[config.mk]
export PLATFORM = asap7
export DESIGN_NAME = pc_gen
export DESIGN_NICKNAME = d
export VERILOG_FILES = /design/src/rtl/pc_gen_pkg.sv /design/src/rtl/pc_target_calc.sv /design/src/rtl/pc_gen.sv
export SDC_FILE = /design/constraint.sdc
export NUM_CORES = 1
export LEC_CHECK = 0
export ABC_AREA = 1
export BUFFER_PORTS_ARGS = -buffer_cell BUFx2_ASAP7_75t_R
export CORE_MARGIN = 2
export CORE_UTILIZATION = 63
export CORNER = BC
export DETAILED_ROUTE_END_ITERATION = 7
export GPL_TIMING_DRIVEN = 0
export PLACE_DENSITY = 0.95
export SETUP_SLACK_MARGIN = 50.0
export SLEW_MARGIN = 20
export SYNTH_ARGS = -nofsm -noshare
export SYNTH_HDL_FRONTEND = slang
export SYNTH_HIERARCHICAL = 1
export SYNTH_MINIMUM_KEEP_SIZE = 0
export SYNTH_SLANG_ARGS = --single-unit
[constraint.sdc]
# times in ps, capacitances in fF
create_clock -name clk -period 420 [get_ports clk]
set_input_delay 63 -clock clk [delete_from_list [all_inputs] [get_ports clk]]
set_output_delay 63 -clock clk [all_outputs]
set_load 1 [all_outputs]
[src/rtl/pc_gen_pkg.sv]
// Shared types and constants for the fetch-stage program-counter generator.
package pc_gen_pkg;

    typedef enum logic [1:0] {
        ST_BOOT = 2'd0,
        ST_RUN  = 2'd1,
        ST_HALT = 2'd2
    } pc_state_t;

    localparam int unsigned INSTR_BYTES          = 4;
    localparam logic [31:0] DEFAULT_RESET_VECTOR = 32'h0000_0000;
    localparam logic [31:0] DEFAULT_TRAP_VECTOR  = 32'h0000_0100;

endpackage

[src/rtl/pc_target_calc.sv]
// Redirect target arithmetic for pc_gen: branch/JALR targets, redirect
// priority (trap > JALR > branch) and misaligned-target detection.
module pc_target_calc
    import pc_gen_pkg::*;
#(
    parameter int unsigned               ADDRESS_WIDTH = 32,
    parameter logic [ADDRESS_WIDTH-1:0]  TRAP_VECTOR   = ADDRESS_WIDTH'(DEFAULT_TRAP_VECTOR)
) (
    input  logic                     trap_valid,
    input  logic                     jalr_valid,
    input  logic                     branch_taken,
    input  logic [ADDRESS_WIDTH-1:0] ex_pc,
    input  logic [ADDRESS_WIDTH-1:0] branch_imm,
    input  logic [ADDRESS_WIDTH-1:0] jalr_base,
    input  logic [ADDRESS_WIDTH-1:0] jalr_imm,
    output logic                     load,
    output logic [ADDRESS_WIDTH-1:0] load_pc,
    output logic                     misalign,
    output logic [ADDRESS_WIDTH-1:0] raw_target
);

    logic [ADDRESS_WIDTH-1:0] branch_target;
    logic [ADDRESS_WIDTH-1:0] jalr_sum;
    logic [ADDRESS_WIDTH-1:0] jalr_target;

    always_comb begin
        branch_target = ex_pc + branch_imm;
        jalr_sum      = jalr_base + jalr_imm;
        jalr_target   = {jalr_sum[ADDRESS_WIDTH-1:1], 1'b0};

        load       = trap_valid | jalr_valid | branch_taken;
        raw_target = jalr_valid ? jalr_target : branch_target;

        // A trap never has a computed target, so it can never be misaligned.
        misalign = !trap_valid && (jalr_valid || branch_taken) &&
                   (raw_target[1:0] != 2'b00);
        load_pc  = (trap_valid || misalign) ? TRAP_VECTOR : raw_target;
    end

endmodule

[src/rtl/pc_gen.sv]
// Fetch-stage program-counter generator: BOOT/RUN/HALT control, PC register,
// fetch handshake, redirect/misalign pulses and accepted-fetch counter.
module pc_gen
    import pc_gen_pkg::*;
#(
    parameter int unsigned               ADDRESS_WIDTH = 32,
    parameter logic [ADDRESS_WIDTH-1:0]  RESET_VECTOR  = ADDRESS_WIDTH'(DEFAULT_RESET_VECTOR),
    parameter logic [ADDRESS_WIDTH-1:0]  TRAP_VECTOR   = ADDRESS_WIDTH'(DEFAULT_TRAP_VECTOR),
    parameter int unsigned               CNT_WIDTH     = 16
) (
    input  logic                     clk,
    input  logic                     rst_n,
    input  logic                     stall,
    input  logic                     fetch_ready,
    input  logic                     branch_taken,
    input  logic [ADDRESS_WIDTH-1:0] ex_pc,
    input  logic [ADDRESS_WIDTH-1:0] branch_imm,
    input  logic                     jalr_valid,
    input  logic [ADDRESS_WIDTH-1:0] jalr_base,
    input  logic [ADDRESS_WIDTH-1:0] jalr_imm,
    input  logic                     trap_valid,
    input  logic                     halt_req,
    input  logic                     resume,
    output logic [ADDRESS_WIDTH-1:0] pc,
    output logic [ADDRESS_WIDTH-1:0] pc_plus4,
    output logic                     fetch_valid,
    output logic                     redirect,
    output logic                     misalign_err,
    output logic [ADDRESS_WIDTH-1:0] err_addr,
    output logic [CNT_WIDTH-1:0]     fetch_count
);

    pc_state_t                state;
    logic                     accept;
    logic                     tgt_load;
    logic                     tgt_misalign;
    logic [ADDRESS_WIDTH-1:0] tgt_pc;
    logic [ADDRESS_WIDTH-1:0] tgt_raw;

    pc_target_calc #(
        .ADDRESS_WIDTH (ADDRESS_WIDTH),
        .TRAP_VECTOR   (TRAP_VECTOR)
    ) u_target (
        .trap_valid   (trap_valid),
        .jalr_valid   (jalr_valid),
        .branch_taken (branch_taken),
        .ex_pc        (ex_pc),
        .branch_imm   (branch_imm),
        .jalr_base    (jalr_base),
        .jalr_imm     (jalr_imm),
        .load         (tgt_load),
        .load_pc      (tgt_pc),
        .misalign     (tgt_misalign),
        .raw_target   (tgt_raw)
    );

    always_comb begin
        pc_plus4 = pc + ADDRESS_WIDTH'(INSTR_BYTES);
        accept   = fetch_valid & fetch_ready & ~stall;
    end

    always_ff @(posedge clk) begin
        if (!rst_n) begin
            state        <= ST_BOOT;
            pc           <= RESET_VECTOR;
            fetch_valid  <= 1'b0;
            redirect     <= 1'b0;
            misalign_err <= 1'b0;
            err_addr     <= '0;
            fetch_count  <= '0;
        end else begin
            redirect     <= 1'b0;
            misalign_err <= 1'b0;
            // fetch_valid is only ever high in RUN, so this never counts elsewhere.
            if (accept)
                fetch_count <= fetch_count + CNT_WIDTH'(1);

            unique case (state)
                ST_BOOT: begin
                    state       <= ST_RUN;
                    fetch_valid <= 1'b1;
                end
                ST_RUN: begin
                    if (tgt_load) begin
                        pc       <= tgt_pc;
                        redirect <= 1'b1;
                        if (tgt_misalign) begin
                            misalign_err <= 1'b1;
                            err_addr     <= tgt_raw;
                        end
                    end else if (accept) begin
                        pc <= pc_plus4;
                    end
                    if (halt_req) begin
                        state       <= ST_HALT;
                        fetch_valid <= 1'b0;
                    end
                end
                ST_HALT: begin
                    if (trap_valid) begin
                        pc       <= TRAP_VECTOR;
                        redirect <= 1'b1;
                    end
                    if (resume && !halt_req) begin
                        state       <= ST_RUN;
                        fetch_valid <= 1'b1;
                    end
                end
                default: begin
                    state       <= ST_BOOT;
                    fetch_valid <= 1'b0;
                end
            endcase
        end
    end

endmodule

## Yosys cells after proc, flatten, opt, wreduce, memory -nomap -nowiden

Cells that the tools add are included.

| storage, ports and cells | value |
|---|---|
| register bits | 85 |
| input port bits | 137 |
| logic and storage cells | 52 |

| cells by class | value |
|---|---|
| add/subtract/negate cells | 4 |
| eq/ne operators | 6 |
| muxes and demuxes | 16 |
| bitwise logic cells | 5 |
| reductions and logical operators | 14 |

Operators by type and width:

| kind | count |
|---|---|
| $mux 32 | 5 |
| $add 32x32->32 | 2 |
| $pmux 32 s2 | 1 |
| $add 32x3->32 const B | 1 |
| $add 16x1->16 const B | 1 |
| $reduce_and 3->1 | 3 |
| $ne 2x2->1 const B | 3 |
| $pmux 2 s3 | 1 |
| $mux 1 | 5 |
| $mux 2 | 2 |
| $reduce_bool 2->1 | 2 |
| $logic_and 1x1->1 | 3 |
| $ne 3x3->1 const B | 1 |
| $pmux 1 s3 | 1 |
| $and 1x1->1 | 2 |
| $eq 2x1->1 const B | 1 |
| $eq 2x2->1 const B | 1 |
| $logic_not 1->1 | 2 |
| $logic_not 2->1 | 1 |
| $logic_or 1x1->1 | 2 |
| $or 1x1->1 | 2 |
| $pmux 1 s2 | 1 |
| $reduce_and 2->1 | 1 |
| $not 1->1 | 1 |

## Logic depth before layout (Yosys ltp)

| depth | value |
|---|---|
| depth in word-level cells | 8 |
| gate-level depth with buffers | 17 |

## Cells and area by module

Netlist, hierarchy kept.

By module, submodules not included:

| module | instances | cells each | area each (µm²) |
|---|---|---|---|
| pc_target_calc | 1 | 1127 | 114.963 |
| pc_gen | 1 | 618 | 73.629 |

## Least setup slack after synthesis

OpenSTA, ideal clock, no wires.

| timing path | value |
|---|---|
| kind | input to register |
| start point | input jalr_base[0] |
| end point | register pc[11] |
| arrival time | 286.7 ps |
| required time | 404.9 ps |
| path slack | 118.2 ps |
| cell stages on the path | 14 |
| path buffers | 2 |
| cells stage by stage | NAND2x1 -> INVx1 -> FAx1 -> AND2x2 -> AOI21x1 -> OA211x2 -> BUFx3 -> NOR2x2 -> INVx4 -> BUFx12f -> AOI21x1 -> OA21x2 -> OA21x2 -> OA21x2 |

| between the ends | value |
|---|---|
| longest elaborated chain between the ends | 8 |

Ends and longest elaborated chain:

| item | line | text |
|---|---|---|
| start, declared | pc_gen.sv:19 | `input logic [ADDRESS_WIDTH-1:0] jalr_base,` |
| $add 32x32->32 | pc_target_calc.sv:28 | `jalr_sum = jalr_base + jalr_imm;` |
| $mux 32 | pc_target_calc.sv:32 | `raw_target = jalr_valid ? jalr_target : branch_target;` |
| via tgt_raw[1] | pc_gen.sv:38 | `logic [ADDRESS_WIDTH-1:0] tgt_raw;` |
| $reduce_bool 2->1 | pc_target_calc.sv:36 | `(raw_target[1:0] != 2'b00);` |
| $logic_and 1x1->1 | pc_target_calc.sv:35 | `misalign = !trap_valid && (jalr_valid \|\| branch_taken) &&` |
| via tgt_misalign | pc_gen.sv:36 | `logic tgt_misalign;` |
| $logic_or 1x1->1 | pc_target_calc.sv:37 | `load_pc = (trap_valid \|\| misalign) ? TRAP_VECTOR : raw_target;` |
| $mux 32 | pc_target_calc.sv:37 |  |
| via tgt_pc[11] | pc_gen.sv:37 | `logic [ADDRESS_WIDTH-1:0] tgt_pc;` |
| $mux 32 | pc_gen.sv:84 | `if (tgt_load) begin` |
| $pmux 32 s2 | pc_gen.sv:78 | `unique case (state)` |
| end signal, assigned | pc_gen.sv:85 | `pc <= tgt_pc;` |
| end signal, assigned | pc_gen.sv:92 | `pc <= pc_plus4;` |
| end, declared | pc_gen.sv:24 | `output logic [ADDRESS_WIDTH-1:0] pc,` |

The timed path passes the listed nets, and every way through them passes these cells.
A chain may end at the register's enable or synchronous reset.

## Worst setup path after layout

| timing path | value |
|---|---|
| start point | register pc[2] |
| end point | output pc_plus4[20] |

| between the ends | value |
|---|---|
| longest elaborated chain between the ends | 1 |

Ends and longest elaborated chain:

| item | line | text |
|---|---|---|
| $add 32x3->32 | pc_gen.sv:58 | `pc_plus4 = pc + ADDRESS_WIDTH'(INSTR_BYTES);` |
| end, declared | pc_gen.sv:25 | `output logic [ADDRESS_WIDTH-1:0] pc_plus4,` |

Every way passes these cells.

==> out/summary.txt <==
Setup Skew = 3.73 ps
Htree depth = 3
Post-synth cell types = 39
Post-synthesis register bit count = 84
Yosys top cell by area = DFFHQNx1
Post-Synthesis Net Count = 1884
Die width = 21.3 µm
Worst Path Required = 357 ps
Routed len/inst = 2.28 µm
Max-slew violations = 0
Wire length on M3 = 2.39 mm
# setup viols final = 0
Clk buf depth = 2
Fmax = 3.34 GHz
Clk sinks = 84
Remaining DRCs = 0
Syn Inst Count = 1745
Seq/Total Area, Yosys = 0.130
Max FO, Critical Path = 5
Skew-Pair Late Insertion Delay = 50 ps
DRT antenna net count = 0
Vias per std cell = 7.27
Worst-margin pin slew = 66.4 ps
Num CTS Buffers = 9
R2R Path Start = state[0]
Hold WS = 30.3 ps
Final wirelength = 4.87 mm
First-pass GRT wire length = 7.42 mm
Grt ovf = 0
Mapped Avg Cell Area = 0.108 µm²
# rows = 63
Filler cells = 1370
IO buf count = 249
Peak VDD IR = 3110 µV
Slew headroom = 0.793
RSZ-0062 raised after global routing = false
DIE AREA = 454 µm²
Die height = 21.3 µm
Post-synthesis instance area = 189 µm²
M2 wire length = 1.51 mm
CP Data Arrival Time = 236 ps
Reg clk slew, reported paths = 20 ps
Hold Crit Class = input port to flop
Cell Count, Final, Fillers Out = 2135
Reg2Reg Depth = 8
Crit Path Category = flop to primary output
# resized after CTS = 0
Largest net degree at the start of global routing = 14
Routed via count = 15.5k
R2r setup slk = 218 ps
Share of post-route cells with drive strength above 1 = 0.345
Vias in the first global route = 14.5k
Status = finished clean
Hold buffer count at cts = 0
Placed cells = 2120
Initial Util = 0.644
Ys Warns = 33
Max_cap viols = 0
Period utilization = 0.713
Final hold vios = 0
Main synth FF type = DFFHQNx1
CTS tree = built
Root buffer cell = BUFx4
1st-pass router iterations = 4
CP Launch Type = flop
HPWL Detailed = 4.41 mm
Synth top area cells = DFFHQNx1, NAND2x1, AOI21x1
Crit end category = primary output
PwrDens = 5990 nW/µm²
Ys async rst share = 0
Initial drt markers = 195
CORE AREA = 293 µm²
LEAKAGE = 135 nW
Final Wtd Congestion = 0.624
TNS Setup = 0 ps
Min Tclk post-route = 299 ps
Worst Setup SP = pc[2]
Final core utilization = 0.725
Critical R2R Capture = pc[27]
Synth-to-layout area growth = 12.6%
All-Layer GR Usage = 0.126
CP Capture Point = pc_plus4[20]
Nets = 2144
# diodes = 0
WL M4 = 689 µm
Share of the synthesized area in the top cell type = 0.130
Ports = 252
Setup bufs post-CTS = 0
## worst max-delay path, stage by stage, from the launching register on
cell	delay, ps
DFFHQNx1	54
NOR2x2	25
NAND3x1	27
NOR2x2	19
NAND2x1	15
XOR2x2	30
BUFx2	15
## report_power, final
part	internal, mW	switching, mW	total, mW
combinational	0.282	0.434	0.717
sequential	0.325	0.0126	0.337
clock	0.108	0.110	0.218
total	0.715	0.557	1.27
## layout by cell type, fill, tap and decap left out, drive strengths merged, types with 4 or more instances in the layout
cell,n
AOI21,201
NAND3,10
OA21,122
AND3,24
AO21,66
NOR2,259
XNOR2,48
AO22,4
OAI21,164
DFFHQN,84
BUF,300
AND2,61
INV,239
NOR3,18
NAND2,309
OR2,5
XOR2,80
## routing by layer
layer	GRT usage	share of wire
M2	0.255	0.31
M3	0.266	0.49
M4	0.0435	0.14
M5	0.0453	0.057
M6	0	0.00082
M7	0	0
## registers in the layout, indices dropped and copies added (netlist names)
| name | flops |
|---|---|
| err_addr | 32 |
| pc | 32 |
| fetch_count | 16 |
| state | 2 |
| misalign_err | 1 |
| redirect | 1 |
## how the worst min path moves through the flow
stage	from	to	slack (ps)	cells past startpoint
finish	halt_req	state[1]	30	3
global route	halt_req	state[1]	28	3
CTS	halt_req	state[1]	29	3
detailed placement	fetch_count[13]	fetch_count[13]	36	1
global placement	fetch_count[13]	fetch_count[13]	36	1
floorplan	fetch_count[13]	fetch_count[13]	35	1
## area by class of cell
class / count / area [µm²] / area share
multi-input combinational: 1386 / 150 / 0.705
sequential: 84 / 24.5 / 0.115
clock inverter: 2 / 0.175 / 0.000824
inverter: 237 / 10.7 / 0.0506
timing repair buffer: 249 / 18.2 / 0.0855
tap: 126 / 3.67 / 0.0173
clock buffer: 13 / 1.74 / 0.00817
buffer: 38 / 3.70 / 0.0174
## synthesized netlist by cell type, types with 4 or more instances
| cell type | number |
|---|---|
| NAND2x1 | 277 |
| NOR2x1 | 239 |
| INVx1 | 218 |
| AOI21x1 | 201 |
| OAI21x1 | 164 |
| OA21x2 | 122 |
| DFFHQNx1 | 84 |
| XOR2x2 | 79 |
| AO21x1 | 66 |
| AND2x2 | 55 |
| XNOR2x2 | 48 |
| NAND2x2 | 32 |
| AND3x1 | 23 |
| BUFx2 | 20 |
| NOR2x2 | 20 |
| NOR3x1 | 18 |
| INVx2 | 16 |
| NAND3x1 | 10 |
| BUFx3 | 9 |
| AND2x4 | 6 |
| OR2x2 | 5 |
| BUFx6f | 4 |
## kinds of logic after synthesis
| logic type | synth area share |
|---|---|
| DFF | 0.130 |
| adders and majority gates | 0.00286 |
| AOI/OAI and AO/OA | 0.333 |
| xor gates and xnor gates | 0.109 |
| and+or+nand+nor | 0.349 |
| buffers and inverters | 0.0766 |
## through the flow
step / setup slack (ps) / power [mW] / cell area (µm²)
after floorplan: 118 / 0.914 / 189
after global placement: 83.8 / 1.05 / 210
after detailed placement: 82.1 / 1.06 / 210
after CTS: 123 / 1.27 / 212
after global routing: 115 / 1.30 / 212
final: 121 / 1.27 / 212
Power figures use the tool's default switching activity.
